### src/rtl/sram_ctrl_pkg.sv
// ============================================================================
// Module      : sram_ctrl_pkg
// Description : Shared macro geometry and clear-FSM state encoding for the
//               SRAM bank controller.
// Revision    : 1.0 - initial release
// ============================================================================
`default_nettype none

package sram_ctrl_pkg;

    localparam int MACRO_AW = 8;
    localparam int MACRO_DW = 8;

    typedef enum logic [0:0] {
        S_CLEAR = 1'b0,
        S_RUN   = 1'b1
    } clr_state_e;

endpackage

`default_nettype wire

### src/rtl/sram_ctrl_arb.sv
// ============================================================================
// Module      : sram_ctrl_arb
// Description : Core-priority two-port arbiter with a saturating host
//               starvation counter that forces one host slot.
// Revision    : 1.0 - initial release
// ============================================================================
`default_nettype none

module sram_ctrl_arb #(
    parameter int STARVE_MAX = 7
) (
    input  logic clk,
    input  logic reset_n,
    input  logic core_req_i,
    input  logic host_req_i,
    input  logic ready_i,
    output logic core_sel_o,
    output logic host_forced_o,
    output logic host_gnt_o
);

    localparam int CNT_W = (STARVE_MAX < 1) ? 1 : $clog2(STARVE_MAX + 1);

    logic [CNT_W-1:0] cnt_q;
    logic [CNT_W-1:0] cnt_d;
    logic             w_host_sel;

    always_comb begin
        host_forced_o = (cnt_q == CNT_W'(STARVE_MAX)) && host_req_i;
        w_host_sel    = host_forced_o || (!core_req_i && host_req_i);
        core_sel_o    = core_req_i && !host_forced_o;
        host_gnt_o    = w_host_sel && ready_i;
        cnt_d         = cnt_q;
        if (host_gnt_o) begin
            cnt_d = '0;
        end else if (host_req_i && (cnt_q != CNT_W'(STARVE_MAX))) begin
            cnt_d = cnt_q + 1'b1;
        end
    end

    always_ff @(posedge clk or negedge reset_n) begin
        if (!reset_n) begin
            cnt_q <= '0;
        end else begin
            cnt_q <= cnt_d;
        end
    end

endmodule

`default_nettype wire

### src/rtl/sram_bank_ctrl.sv
// ============================================================================
// Module      : sram_bank_ctrl
// Description : Two-port (core/host) controller for an array of 256x8 SRAM
//               macros. Optional power-up clear: SRAM_CTRL_CLEAR_EN.
// Revision    : 1.0 - initial release
// ============================================================================
`default_nettype none

module sram_bank_ctrl
    import sram_ctrl_pkg::*;
#(
    parameter int DATA_W     = 16,
    parameter int ADDR_W     = 10,
    parameter int STARVE_MAX = 7
) (
    input  logic                                  clk,
    input  logic                                  reset_n,
    input  logic                                  core_en,
    input  logic                                  core_we,
    input  logic [DATA_W/8-1:0]                   core_be,
    input  logic [ADDR_W-1:0]                     core_addr,
    input  logic [DATA_W-1:0]                     core_wdata,
    output logic                                  core_stall,
    output logic [DATA_W-1:0]                     core_rdata,
    input  logic                                  host_req,
    input  logic                                  host_we,
    input  logic [ADDR_W-1:0]                     host_addr,
    input  logic [DATA_W-1:0]                     host_wdata,
    output logic                                  host_gnt,
    output logic                                  host_rvalid,
    output logic [DATA_W-1:0]                     host_rdata,
    output logic                                  ready,
    output logic [2**(ADDR_W-MACRO_AW)-1:0]       sram_cen_n,
    output logic [2**(ADDR_W-MACRO_AW)-1:0]       sram_gwen_n,
    output logic [DATA_W-1:0]                     sram_wen_n,
    output logic [MACRO_AW-1:0]                   sram_a,
    output logic [DATA_W-1:0]                     sram_d,
    input  logic [(2**(ADDR_W-MACRO_AW))*DATA_W-1:0] sram_q
);

    localparam int BANKS  = 2**(ADDR_W - MACRO_AW);
    localparam int LANES  = DATA_W / MACRO_DW;
    localparam int BANK_W = (ADDR_W > MACRO_AW) ? (ADDR_W - MACRO_AW) : 1;

    logic              w_ready;
    logic              w_go;
    logic              w_core_req;
    logic              w_core_sel;
    logic              w_host_forced;
    logic              w_host_gnt;
    logic              w_act;
    logic              w_we;
    logic [ADDR_W-1:0] w_addr;
    logic [DATA_W-1:0] w_wdata;
    logic [DATA_W-1:0] w_wmask;
    logic [BANK_W-1:0] w_bank;
    logic [DATA_W-1:0] w_q_sel;

    logic [BANK_W-1:0] rd_bank_q;
    logic              rd_host_q;
    logic [DATA_W-1:0] host_rdata_q;

`ifdef SRAM_CTRL_CLEAR_EN
    clr_state_e          state_q;
    clr_state_e          state_d;
    logic [MACRO_AW-1:0] clr_addr_q;
    logic [MACRO_AW-1:0] clr_addr_d;

    always_comb begin
        state_d    = state_q;
        clr_addr_d = clr_addr_q;
        if (state_q == S_CLEAR) begin
            clr_addr_d = clr_addr_q + 1'b1;
            if (clr_addr_q == '1) begin
                state_d = S_RUN;
            end
        end
    end

    always_ff @(posedge clk or negedge reset_n) begin
        if (!reset_n) begin
            state_q    <= S_CLEAR;
            clr_addr_q <= '0;
        end else begin
            state_q    <= state_d;
            clr_addr_q <= clr_addr_d;
        end
    end

    assign w_ready = (state_q == S_RUN);
`else
    assign w_ready = 1'b1;
`endif

    assign ready = w_ready;
    assign w_go  = reset_n && w_ready;

    // A core write with no byte lanes enabled is a no-op and does not compete.
    assign w_core_req = core_en && (!core_we || (|core_be));

    sram_ctrl_arb #(
        .STARVE_MAX (STARVE_MAX)
    ) u_arb (
        .clk           (clk),
        .reset_n       (reset_n),
        .core_req_i    (w_core_req),
        .host_req_i    (host_req),
        .ready_i       (w_go),
        .core_sel_o    (w_core_sel),
        .host_forced_o (w_host_forced),
        .host_gnt_o    (w_host_gnt)
    );

    assign core_stall = reset_n && w_core_req && (w_host_forced || !w_ready);
    assign host_gnt   = w_host_gnt;

    always_comb begin
        w_wmask = '0;
        for (int l = 0; l < LANES; l++) begin
            w_wmask[l*MACRO_DW +: MACRO_DW] = {MACRO_DW{core_be[l]}};
        end
        w_addr  = core_addr;
        w_we    = core_we;
        w_wdata = core_wdata;
        w_act   = w_core_sel && w_go;
        if (w_host_gnt) begin
            w_addr  = host_addr;
            w_we    = host_we;
            w_wdata = host_wdata;
            w_wmask = '1;
            w_act   = 1'b1;
        end
    end

    generate
        if (ADDR_W > MACRO_AW) begin : g_bank_dec
            assign w_bank = w_addr[ADDR_W-1:MACRO_AW];
        end else begin : g_bank_one
            assign w_bank = '0;
        end
    endgenerate

    always_comb begin
        sram_cen_n  = '1;
        sram_gwen_n = '1;
        sram_wen_n  = '1;
        sram_a      = w_addr[MACRO_AW-1:0];
        sram_d      = w_wdata;
        if (w_act) begin
            sram_cen_n[w_bank] = 1'b0;
            if (w_we) begin
                sram_gwen_n[w_bank] = 1'b0;
                sram_wen_n          = ~w_wmask;
            end
        end
`ifdef SRAM_CTRL_CLEAR_EN
        // Every bank zeroes the same macro row in parallel.
        if (reset_n && (state_q == S_CLEAR)) begin
            sram_cen_n  = '0;
            sram_gwen_n = '0;
            sram_wen_n  = '0;
            sram_a      = clr_addr_q;
            sram_d      = '0;
        end
`endif
    end

    assign w_q_sel = sram_q[int'(rd_bank_q)*DATA_W +: DATA_W];

    always_ff @(posedge clk or negedge reset_n) begin
        if (!reset_n) begin
            rd_bank_q    <= '0;
            rd_host_q    <= 1'b0;
            host_rdata_q <= '0;
        end else begin
            rd_host_q <= w_host_gnt && !host_we;
            if (w_act && !w_we) begin
                rd_bank_q <= w_bank;
            end
            if (rd_host_q) begin
                host_rdata_q <= w_q_sel;
            end
        end
    end

    // Macro Q holds until the bank's next access, so the core path is a plain mux.
    assign core_rdata  = w_q_sel;
    assign host_rvalid = rd_host_q;
    assign host_rdata  = rd_host_q ? w_q_sel : host_rdata_q;

endmodule

`default_nettype wire

### config.mk
export PLATFORM = ihp-sg13g2
export DESIGN_NAME = sram_bank_ctrl
export DESIGN_NICKNAME = d
export VERILOG_FILES = /design/src/rtl/sram_ctrl_pkg.sv /design/src/rtl/sram_ctrl_arb.sv /design/src/rtl/sram_bank_ctrl.sv
export SDC_FILE = /design/constraint.sdc
export NUM_CORES = 1
export LEC_CHECK = 0
export BUFFER_PORTS_ARGS = -buffer_cell sg13g2_buf_2
export CAP_MARGIN = 20
export CORE_ASPECT_RATIO = 2
export CORE_MARGIN = 24
export CORE_UTILIZATION = 43
export DETAILED_ROUTE_END_ITERATION = 8
export GPL_TIMING_DRIVEN = 0
export PLACE_DENSITY = 0.88
export REMOVE_ABC_BUFFERS = 1
export SLEW_MARGIN = 30
export SYNTH_ARGS = -nofsm -noshare
export SYNTH_HDL_FRONTEND = slang
export SYNTH_SLANG_ARGS = --single-unit
export TNS_END_PERCENT = 1
### constraint.sdc
create_clock -name clk -period 2.4 [get_ports clk]
set_input_delay 0.24 -clock clk [delete_from_list [all_inputs] [get_ports clk]]
set_output_delay 0.24 -clock clk [all_outputs]
set_load 0.005 [all_outputs]
==> impl_results.rst, run 1 <==
.. list-table::
   :header-rows: 1

   * - Metric
     - Value
   * - Outcome
     - complete, no violations
   * - Post-synth cell types
     - 28
   * - Static Leak
     - 205.2 nW
   * - Overall die width
     - 111.8 µm
   * - Final standard cell utilization of the core
     - 66.51%
   * - Worst reg-to-reg setup slack
     - 0.88 ns
   * - Die Ht
     - 175.7 µm
   * - Share of post-route cells with drive strength above 1
     - 56.70%
   * - Worst path required time
     - 2.16 ns
   * - Total number of clock tree sinks
     - 22
   * - Data arrival, critical path
     - 1.82 ns
   * - Number of setup buffers added after CTS
     - 0
   * - Overall Power
     - 1.728 mW
   * - Pin count of the biggest net entering global routing
     - 9
   * - Total count of max-transition violations in the final report
     - 0
   * - Crit-path max FO
     - 8
   * - Final WS setup
     - 0.3441 ns
   * - R2R cell count
     - 4
   * - Sum of overflow across all layers after global routing
     - 0
   * - DR vias
     - 2156
   * - Clock root buffer
     - buf_4
   * - # diodes
     - 0
   * - Average routed wire per standard cell
     - 36.40 µm
   * - Min Tclk post-route
     - 2.056 ns
   * - Ratio of routed vias to standard cells
     - 5.557
   * - Antenna-violating nets left
     - 0
   * - Maximum clock skew at final layout
     - 0.003174 ns
   * - RSZ-0062 raised after global routing
     - false
   * - Class of the worst hold path
     - in -> reg
   * - Initial Utilization
     - 44.33%
   * - Switching power
     - 0.4586 mW
   * - Synth-to-layout area growth
     - 50.03%
   * - Total negative slack for setup checks
     - 0 ns
   * - Clock latency of the later-clocked register in the worst-skew pair
     - 0.19 ns
   * - Setup slack after placement
     - 0.3420 ns
   * - Number of antenna violations at the first check in global routing
     - 0
   * - Clk buf depth
     - 2
   * - Startpoint of the most critical hold path
     - host_we
   * - IR drop worst, VDD
     - 0.001359 V
   * - Portion of the post-synthesis area used by sequential elements
     - 30.76%
   * - Half-perimeter wire length of the detailed placement result
     - 12760 µm
   * - MaxCap Viol Count
     - 0
   * - Detailed-route DRC error count
     - 0
   * - Number of max-fanout violations in the final report
     - 0
   * - Number of hold-repair buffers added at the cts stage
     - 0
   * - Violation count after the first detailed-routing iteration
     - 183
   * - Tapcell Cnt
     - 0
   * - Io pins
     - 208
   * - Maximum clock rate
     - 486.4 MHz
   * - Synthesized instance count
     - 186
   * - Nets
     - 512
   * - Total of buffers placed on input and output ports
     - 206
   * - Detailed Routing Iterations Pass 1
     - 4
   * - Vias in the first global route
     - 2222
   * - Inst Count DP
     - 381
   * - Synthesized area per cell
     - 18.84 µm²
   * - Total count of hold-check failures in the final report
     - 0
   * - # rows
     - 33
   * - Total number of yosys warnings
     - 1
   * - Sequential share of power
     - 43.7%
   * - Transition time at the pin with the least slew margin
     - 0.3931 ns
   * - CTS tree
     - built
   * - Element type at the critical path end
     - output pin
   * - DIE AREA
     - 19640 µm²
   * - Count of placed standard cells in the final layout, fillers left out
     - 388
   * - Placed standard-cell area
     - 5173 µm²
   * - Final weighted congestion of routability-driven global placement
     - 0.6336
   * - CTS resizes
     - 0
   * - Share of total power in combinational logic
     - 46.9%
   * - Cell area after synthesis
     - 3504 µm²
   * - Total clock buffers created by CTS
     - 5
   * - Internal cell power
     - 1.269 mW
   * - Capture endpoint of the worst hold path
     - host_rvalid
   * - Global-route wire length before repair
     - 19500 µm
   * - Reg-to-Reg Start
     - rd_bank_q[0]
   * - Total routing usage reported by global routing
     - 9.729%
   * - Final-layout worst hold slack
     - 0.2245 ns
   * - Clock slew at the register clock pins of the worst setup and hold paths
     - 0.04 ns
   * - Crit path kind
     - in -> out
   * - Total core area
     - 7904 µm²
   * - Worst-case headroom to the max-slew limit
     - 84.32%
   * - Final cycle utilization of the critical path
     - 85.66%
   * - Sw Share
     - 26.54%
   * - Endpoints failing setup
     - 0
   * - Capturing point of the worst reg2reg path
     - host_rdata_q[3]
   * - Fill cell instance count of the final layout
     - 407
   * - Final instance area
     - 5256 µm²
   * - Depth of the CTS H-tree
     - 2
   * - Startpoint class of the critical path
     - input pin
   * - Overall routed net length
     - 14120 µm
   * - WHS Path Cells
     - 2
   * - Synthesis-stage register bit count
     - 22
   * - Portion of total power attributed to the clock network
     - 9.3%
   * - Power per cell area
     - 328.7 nW/µm²
[sequential cells by signal (all words and copies together), names as in the netlist]
register and flops:
host_rdata_q 16, host_rvalid 1, rd_bank_q 2, u_arb.cnt_q 3
[area by class of cell]
type / count / area [µm²] / share of cell area [%]
Inverter: 6 / 32.66 / 0.6213
Clock inverter: 2 / 10.89 / 0.2071
Sequential cell: 22 / 1078 / 20.50
Clock buffer: 5 / 72.58 / 1.381
Multi-Input combinational cell: 123 / 2019 / 38.42
Timing Repair Buffer: 229 / 2036 / 38.73
Tie cell: 1 / 7.258 / 0.1381
[worst max-delay path, cell delays in order]
cell,delay (ns)
buf_2,0.06
buf_1,0.12
buf_1,0.16
buf_1,0.19
o21ai_1,0.17
a21oi_2,0.11
buf_1,0.19
and2_1,0.13
mux2_2,0.12
o21ai_1,0.17
buf_2,0.14
[cell usage after synthesis (all sizes together)]
cell	instances	area (µm²)
nand2b	2	18.14
nand4	1	10.89
nor3	10	90.72
and2	5	45.36
nor2b	4	36.29
a221oi	1	14.52
buf	34	366.5
mux4	16	609.6
nor2	10	72.58
mux2	44	803.8
nand3	3	27.22
nor4	3	54.43
and3	3	38.10
nand2	6	43.55
tiehi	1	7.258
a21o	2	25.40
dfrbpq	22	1078
a21oi	6	65.32
inv	6	32.66
o21ai	7	63.50
[power by group through the flow]
| stage | combinational [mW] | sequential (mW) | clock (mW) |
|---|---|---|---|
| 2_1_floorplan | 0.379 | 0.791 | 0 |
| 3_3_place_gp | 0.728 | 0.810 | 0 |
| 3_5_place_dp | 0.814 | 0.764 | 0 |
| 4_1_cts | 0.820 | 0.756 | 0.164 |
| 5_1_grt | 0.879 | 0.764 | 0.178 |
| 6_report | 0.811 | 0.755 | 0.161 |
[worst max-delay path by stage]
stage / slack (ns) / start / endpoint / depth (start not counted)
5_1_grt: 0.21 / reset_n / sram_wen_n[9] / 11
2_1_floorplan: 0.57 / host_req / sram_wen_n[0] / 5
3_5_place_dp: 0.34 / reset_n / sram_wen_n[14] / 11
4_1_cts: 0.34 / reset_n / sram_wen_n[14] / 11
6_report: 0.34 / reset_n / sram_wen_n[13] / 11
3_3_place_gp: 0.10 / reset_n / sram_wen_n[8] / 6
[routing by layer]
metal	routed length [µm]	vias to the layer above	GRT usage [%]
Metal5	0	-	0
Metal4	553	0	0.5562
Metal3	5763	74	13.64
Metal2	7807	986	26.24
Metal1	-	1096	-
[cell families after synthesis]
kind of cell | after synthesis | share of synthesized area (%)
flops | 22 | 30.76
other cells | 1 | 0.2071
simple gates | 47 | 12.48
buf+inv | 40 | 11.39
compound gates | 16 | 4.816
mux | 60 | 40.34
[placed cells by master (no fill, tap or decap)]
cell	count
a21o_1	2
a21oi_1	4
a21oi_2	2
a221oi_1	1
and2_1	5
and3_1	1
and3_2	2
buf_1	23
buf_2	206
buf_4	5
dfrbpq_1	22
inv_1	8
mux2_1	41
mux2_2	3
mux4_1	16
nand2_1	6
nand2b_1	2
nand3_1	3
nand4_1	1
nor2_1	10
nor2b_1	4
nor3_1	10
nor4_1	1
nor4_2	2
o21ai_1	7
tiehi	1
(Power assumes the default switching activity.)
==> run 2, diff against run 1 <==
- RECOVER_POWER: default -> 25
==> run 2 against run 1 <==
Utilization hardly changed. Flip-flop and latch count stayed put. Power hardly changed. Wire length hardly changed. Cell count stayed put. Clock skew hardly changed. First-iteration DRC count is 15% lower. Critical endpoint unchanged. Largest cell class unchanged. Largest power group unchanged. Highest routed layer unchanged.
==> impl_results.rst, run 2 (synthesis results as in run 1) <==
.. list-table::
   :header-rows: 1

   * - Metric
     - Value
   * - Sum of overflow across all layers after global routing
     - 0 (unchanged)
   * - Largest regs
     - host_rdata_q (16), u_arb.cnt_q (3), rd_bank_q (2) (unchanged)
   * - Antenna-violating nets left
     - 0 (unchanged)
   * - Total count of max-transition violations in the final report
     - 0 (unchanged)
   * - Outcome
     - complete, no violations (unchanged)
   * - DR vias
     - 2152 (was 2156)
   * - Clock slew at the register clock pins of the worst setup and hold paths
     - 0.04 ns (about the same)
   * - Endpoints failing setup
     - 0 (unchanged)
   * - RSZ-0062 raised after global routing
     - false (unchanged)
   * - Total routing usage reported by global routing
     - 9.729% (unchanged)
   * - Clock root buffer
     - buf_4 (unchanged)
   * - Number of setup buffers added after CTS
     - 0 (unchanged)
   * - Cell family contributing the most delay on the critical path
     - buffers and inverters (unchanged)
   * - Worst path required time
     - 2.16 ns (about the same)
   * - Final WS setup
     - 0.3270 ns (was 0.3441 ns)
   * - Total number of clock tree sinks
     - 22 (unchanged)
   * - Transition time at the pin with the least slew margin
     - 0.3936 ns (was 0.3931 ns)
   * - Final cycle utilization of the critical path
     - 86.37% (was 85.66%)
   * - Worst path most repeated cell
     - buf_1 (unchanged)
   * - Element type at the critical path end
     - output pin (unchanged)
   * - Total clock buffers created by CTS
     - 5 (unchanged)
   * - Detailed-route DRC error count
     - 0 (unchanged)
   * - Nets
     - 512 (unchanged)
   * - Initial Utilization
     - 44.33% (unchanged)
   * - Number of max-fanout violations in the final report
     - 0 (unchanged)
   * - Detailed Routing Iterations Pass 1
     - 4 (unchanged)
   * - Die Ht
     - 175.7 µm (unchanged)
   * - Ratio of routed vias to standard cells
     - 5.546 (was 5.557)
   * - Number of flip-flops under the largest register name
     - 16 (unchanged)
   * - Most used cells in the layout excluding fill and tap cells
     - buf_2 (204), mux2_1 (41), buf_1 (25), dfrbpq_1 (22), mux4_1 (16) (was buf_2 (206), mux2_1 (41), buf_1 (23), dfrbpq_1 (22), mux4_1 (16))
   * - Overall routed net length
     - 14130 µm (was 14120 µm)
   * - Maximum clock skew at final layout
     - 0.003174 ns (about the same)
   * - Fill cell instance count of the final layout
     - 409 (was 407)
   * - Power per cell area
     - 329.1 nW/µm² (was 328.7 nW/µm²)
   * - Startpoint class of the critical path
     - input pin (unchanged)
   * - CTS tree
     - built (unchanged)
   * - Class of the worst hold path
     - in -> reg (unchanged)
   * - Half-perimeter wire length of the detailed placement result
     - 12760 µm (unchanged)
   * - Data arrival, critical path
     - 1.83 ns (was 1.82 ns)
   * - Final-layout worst hold slack
     - 0.2241 ns (was 0.2245 ns)
   * - Pin count of the biggest net entering global routing
     - 9 (unchanged)
   * - # diodes
     - 0 (unchanged)
   * - Clock latency of the later-clocked register in the worst-skew pair
     - 0.19 ns (about the same)
   * - MaxCap Viol Count
     - 0 (unchanged)
   * - IR drop worst, VDD
     - 0.001364 V (was 0.001359 V)
   * - Average routed wire per standard cell
     - 36.41 µm (was 36.40 µm)
   * - Io pins
     - 208 (unchanged)
   * - Tapcell Cnt
     - 0 (unchanged)
   * - Clk buf depth
     - 2 (unchanged)
   * - Worst-case headroom to the max-slew limit
     - 84.30% (was 84.32%)
   * - Final standard cell utilization of the core
     - 66.46% (was 66.51%)
   * - Total core area
     - 7904 µm² (unchanged)
   * - DIE AREA
     - 19640 µm² (unchanged)
   * - Total of buffers placed on input and output ports
     - 206 (unchanged)
   * - Final weighted congestion of routability-driven global placement
     - 0.6336 (unchanged)
   * - Overall Power
     - 1.729 mW (was 1.728 mW)
   * - Overall die width
     - 111.8 µm (unchanged)
   * - Worst path bufs/invs
     - 6 (unchanged)
   * - Slowest stage cell, crit path
     - buf_1 (unchanged)
   * - Number of antenna violations at the first check in global routing
     - 0 (unchanged)
   * - Synth-to-layout area growth
     - 49.92% (was 50.03%)
   * - Share of post-route cells with drive strength above 1
     - 56.19% (was 56.70%)
   * - Crit-path max FO
     - 8 (unchanged)
   * - Vias in the first global route
     - 2222 (unchanged)
   * - Maximum cell stage delay along the critical path
     - 0.19 ns (about the same)
   * - Cell-by-cell trace of the critical path
     - buf_1 -> buf_1 -> buf_1 -> buf_1 -> o21ai_1 -> a21oi_2 -> buf_1 -> and2_1 -> mux2_2 -> o21ai_1 -> buf_2 (was buf_2 -> buf_1 -> buf_1 -> buf_1 -> o21ai_1 -> a21oi_2 -> buf_1 -> and2_1 -> mux2_2 -> o21ai_1 -> buf_2)
   * - Most common cell after layout, fill and taps aside
     - buf_2 (unchanged)
   * - Crit path kind
     - in -> out (unchanged)
   * - CTS resizes
     - 0 (unchanged)
   * - Number of hold-repair buffers added at the cts stage
     - 0 (unchanged)
   * - Total count of hold-check failures in the final report
     - 0 (unchanged)
   * - Violation count after the first detailed-routing iteration
     - 155 (was 183)
   * - # rows
     - 33 (unchanged)
   * - Total negative slack for setup checks
     - 0 ns (unchanged)
   * - Static Leak
     - 205.0 nW (was 205.2 nW)
   * - Min Tclk post-route
     - 2.073 ns (was 2.056 ns)
   * - Setup slack after placement
     - 0.3420 ns (unchanged)
   * - Depth of the CTS H-tree
     - 2 (unchanged)
   * - Maximum clock rate
     - 482.4 MHz (was 486.4 MHz)
   * - Register ranked first by flip-flop count
     - host_rdata_q (unchanged)
   * - Global-route wire length before repair
     - 19500 µm (unchanged)
## run 2: changes by cell type in the layout (fill, tap and decap cells not counted)
cell   before  now
buf_1      23   25
buf_2     206  204
## run 2: final cells by class
class,instances,area [µm²],area share [%]
Timing Repair Buffer,229,2032,38.69
Tie cell,1,7.258,0.1382
Inverter,6,32.66,0.6218
Clock inverter,2,10.89,0.2073
Sequential cell,22,1078,20.52
Multi-Input combinational cell,123,2019,38.45
Clock buffer,5,72.58,1.382
## run 2: worst register-to-register path: stages, from the launching register on
cell and delay (ns):
dfrbpq_1 0.18, buf_1 0.30, buf_1 0.41, mux4_1 0.36, mux2_1 0.14
## run 2: path summary, 6_finish.rpt
| check | from | end | cells after the start | slack, ns |
|---|---|---|---|---|
| max | reset_n | sram_wen_n[13] | 11 | 0.33 |
| min in group asynchronous | reset_n | rd_bank_q[1] | 2 | 0.38 |
| min reg2reg | u_arb.cnt_q[0] | u_arb.cnt_q[0] | 2 | 0.32 |
| max reg2reg | rd_bank_q[0] | host_rdata_q[3] | 4 | 0.88 |
| min | host_we | host_rvalid | 2 | 0.22 |
| max in group asynchronous | reset_n | host_rdata_q[12] | 3 | 1.63 |
## run 2: metal layers
layer   vias up  track usage (%)  wire [µm]
Metal1     1096                -          -
Metal5        -                0          0
Metal3       71            13.64       5768
Metal4        0           0.5562        413
Metal2      985            26.24       7946
## run 2: where the power goes
| part | internal (mW) | switching, mW |
|---|---|---|
| sequential | 0.717 | 0.0386 |
| combinational | 0.472 | 0.339 |
| clock | 0.0793 | 0.0820 |
| total | 1.27 | 0.459 |
## run 2: metrics by stage
step | instance area (µm²) | instances
6_report | 5253 | 388
5_1_grt | 5253 | 388
4_1_cts | 5256 | 388
3_5_place_dp | 5173 | 381
3_3_place_gp | 5006 | 358
2_1_floorplan | 3137 | 152
==> run 3, diff against run 2 <==
- CORE_UTILIZATION: 43 -> 40
- PLACE_DENSITY: 0.88 -> default
- PLACE_DENSITY_LB_ADDON: default -> 0.25
- clock period: 2.4 -> 2.2 ns (I/O delays scaled with it)
==> run 3 against run 2 <==
Wire length fell by 4.6%. Design area fell by 0.48%. Cell count fell by 1.0%. Via count fell by 3.0%. Critical endpoint unchanged. Highest routed layer unchanged.
==> impl_results.rst, run 3 (synthesis results as in run 1) <==
.. list-table::
   :header-rows: 1

   * - Metric
     - Value
   * - Overall die width
     - 114.2 µm (was 111.8 µm)
   * - Initial Utilization
     - 41.46% (was 44.33%)
   * - Detailed Routing Iterations Pass 1
     - 4 (unchanged)
   * - Number of max-fanout violations in the final report
     - 0 (unchanged)
   * - Number of setup buffers added after CTS
     - 0 (unchanged)
   * - Total count of hold-check failures in the final report
     - 0 (unchanged)
   * - Data arrival, critical path
     - 1.84 ns (was 1.83 ns)
   * - Outcome
     - complete, no violations (unchanged)
   * - R2R cell count
     - 7 (was 4)
   * - IR drop worst, VDD
     - 0.001889 V (was 0.001364 V)
   * - Total count of max-transition violations in the final report
     - 0 (unchanged)
   * - Nets
     - 508 (was 512)
   * - Final weighted congestion of routability-driven global placement
     - 0.6226 (was 0.6336)
   * - Average routed wire per standard cell
     - 35.09 µm (was 36.41 µm)
   * - Count of placed standard cells in the final layout, fillers left out
     - 384 (was 388)
   * - Total clock buffers created by CTS
     - 5 (unchanged)
   * - Register ranked first by flip-flop count
     - host_rdata_q (unchanged)
   * - Global-route wire length before repair
     - 18730 µm (was 19500 µm)
   * - Element type at the critical path end
     - output pin (unchanged)
   * - Largest regs
     - host_rdata_q (16), u_arb.cnt_q (3), rd_bank_q (2) (unchanged)
   * - Inst Count DP
     - 377 (was 381)
   * - Violation count after the first detailed-routing iteration
     - 117 (was 155)
   * - DIE AREA
     - 20590 µm² (was 19640 µm²)
   * - Most common cell after layout, fill and taps aside
     - buf_2 (unchanged)
   * - Die Ht
     - 180.4 µm (was 175.7 µm)
   * - Static Leak
     - 238.4 nW (was 205.0 nW)
   * - Worst path required time
     - 1.98 ns (was 2.16 ns)
   * - Pin count of the biggest net entering global routing
     - 9 (unchanged)
   * - Depth of the CTS H-tree
     - 2 (unchanged)
   * - Final cycle utilization of the critical path
     - 93.43%
   * - Maximum clock skew at final layout
     - 0.001881 ns (was 0.003174 ns)
   * - Clk buf depth
     - 2 (unchanged)
   * - Most used cells in the layout excluding fill and tap cells
     - buf_2 (206), mux2_1 (41), dfrbpq_1 (22), buf_1 (19), mux4_1 (16) (was buf_2 (204), mux2_1 (41), buf_1 (25), dfrbpq_1 (22), mux4_1 (16))
   * - Startpoint class of the critical path
     - input pin (unchanged)
   * - Total number of clock tree sinks
     - 22 (unchanged)
   * - # rows
     - 34 (was 33)
   * - WHS Path Cells
     - 2 (unchanged)
   * - Crit-path max FO
     - 8 (unchanged)
   * - Final instance area
     - 5227 µm² (was 5253 µm²)
   * - # diodes
     - 0 (unchanged)
   * - Total of buffers placed on input and output ports
     - 206 (unchanged)
   * - Overall Power
     - 1.867 mW (was 1.729 mW)
   * - Transition time at the pin with the least slew margin
     - 0.3926 ns (was 0.3936 ns)
   * - Total core area
     - 8451 µm² (was 7904 µm²)
   * - Synth-to-layout area growth
     - 49.20% (was 49.92%)
   * - RSZ-0062 raised after global routing
     - false (unchanged)
   * - Number of flip-flops under the largest register name
     - 16 (unchanged)
   * - Class of the worst hold path
     - in -> reg (unchanged)
   * - Vias in the first global route
     - 2208 (was 2222)
   * - Ratio of routed vias to standard cells
     - 5.438 (was 5.546)
   * - Crit path kind
     - in -> out (unchanged)
   * - Share of post-route cells with drive strength above 1
     - 57.29% (was 56.19%)
   * - Power per cell area
     - 357.2 nW/µm² (was 329.1 nW/µm²)
   * - Half-perimeter wire length of the detailed placement result
     - 12120 µm (was 12760 µm)
   * - Clock latency of the later-clocked register in the worst-skew pair
     - 0.19 ns (about the same)
   * - Worst path most repeated cell
     - buf_2 (was buf_1)
   * - Overall routed net length
     - 13470 µm (was 14130 µm)
   * - DR vias
     - 2088 (was 2152)
   * - Min Tclk post-route
     - 2.056 ns
   * - Endpoints failing setup
     - 0 (unchanged)
   * - Maximum cell stage delay along the critical path
     - 0.23 ns (was 0.19 ns)
   * - Total negative slack for setup checks
     - 0 ns (unchanged)
   * - Sum of overflow across all layers after global routing
     - 0 (unchanged)
   * - Detailed-route DRC error count
     - 0 (unchanged)
   * - Io pins
     - 208 (unchanged)
   * - Clock root buffer
     - buf_4 (unchanged)
   * - Cell-by-cell trace of the critical path
     - buf_2 -> buf_1 -> buf_1 -> and3_2 -> a21oi_2 -> buf_2 -> buf_2 -> mux2_2 -> o21ai_1 -> buf_2 (was buf_1 -> buf_1 -> buf_1 -> buf_1 -> o21ai_1 -> a21oi_2 -> buf_1 -> and2_1 -> mux2_2 -> o21ai_1 -> buf_2)
   * - Tapcell Cnt
     - 0 (unchanged)
   * - Placed standard-cell area
     - 5144 µm² (was 5173 µm²)
   * - Clock slew at the register clock pins of the worst setup and hold paths
     - 0.04 ns (about the same)
   * - Maximum clock rate
     - 486.5 MHz
   * - MaxCap Viol Count
     - 0 (unchanged)
   * - Antenna-violating nets left
     - 0 (unchanged)
   * - CTS tree
     - built (unchanged)
   * - Number of antenna violations at the first check in global routing
     - 0 (unchanged)
   * - Total routing usage reported by global routing
     - 8.713% (was 9.729%)
   * - Worst-case headroom to the max-slew limit
     - 84.34% (was 84.30%)
   * - Slowest stage cell, crit path
     - mux2_2 (was buf_1)
==> run 3: cell types whose count changed in the layout (fill, tap and decap cells not counted) <==
cell | previous run | this run
buf_1 | 25 | 19
buf_2 | 204 | 206
==> run 3: critical path: cells and delay by family <==
family | cells | cell delay, ns
buffers and inverters | 6 | 0.97
AO/OA/AOI/OAI | 2 | 0.27
AND/OR/NAND/NOR | 1 | 0.15
multiplexers | 1 | 0.23
==> run 3: final timing paths <==
path | from | slack (ns) | endpoint
setup / recovery | reset_n | 0.14 | sram_wen_n[13]
hold / removal | host_we | 0.19 | host_rvalid
setup reg to reg | u_arb.cnt_q[0] | 0.86 | rd_bank_q[1]
hold reg to reg | u_arb.cnt_q[1] | 0.31 | u_arb.cnt_q[1]
max in group asynchronous | reset_n | 1.51 | u_arb.cnt_q[2]
min in group asynchronous | reset_n | 0.38 | rd_bank_q[1]
==> run 3: power breakdown <==
| group | switching [mW] | internal, mW | total, mW |
|---|---|---|---|
| clock network | 0.0890 | 0.0865 | 0.176 |
| registers | 0.0377 | 0.782 | 0.820 |
| logic | 0.359 | 0.513 | 0.872 |
| total | 0.486 | 1.38 | 1.87 |
==> run 3: routing by layer <==
layer | wire length, µm | track usage [%] | part of all wire [%]
Metal5 | 0 | 0 | 0
Metal4 | 57 | 0 | 0.42
Metal3 | 7213 | 15.88 | 54
Metal2 | 6203 | 19.17 | 46
==> run 3: through the flow <==
stage	hold WS [ns]	worst slack, ns	util (%)
floorplan	0.2753	0.4096	-
global placement	0.2882	-0.1420	59.23
detailed placement	0.2959	-0.03307	60.86
CTS	0.1868	0.04001	61.87
global route	0.1956	0.001156	61.85
finish	0.1948	0.1444	61.85
==> run 3: cell type report <==
| type | count | area [µm²] |
|---|---|---|
| clock buffers | 5 | 72.58 |
| repair buffers | 225 | 2007 |
| multi-input cells | 123 | 2019 |
| flip-flops and latches | 22 | 1078 |
| clock inverters | 2 | 10.89 |
| inverters | 6 | 32.66 |
| fillers | 456 | 3224 |
| tie cells | 1 | 7.258 |
==> run 3: what timing repair did <==
action,4_1_cts,5_1_grt
hold buffers,0,0
gates resized for setup,1,1
setup endpoints to repair,16,16
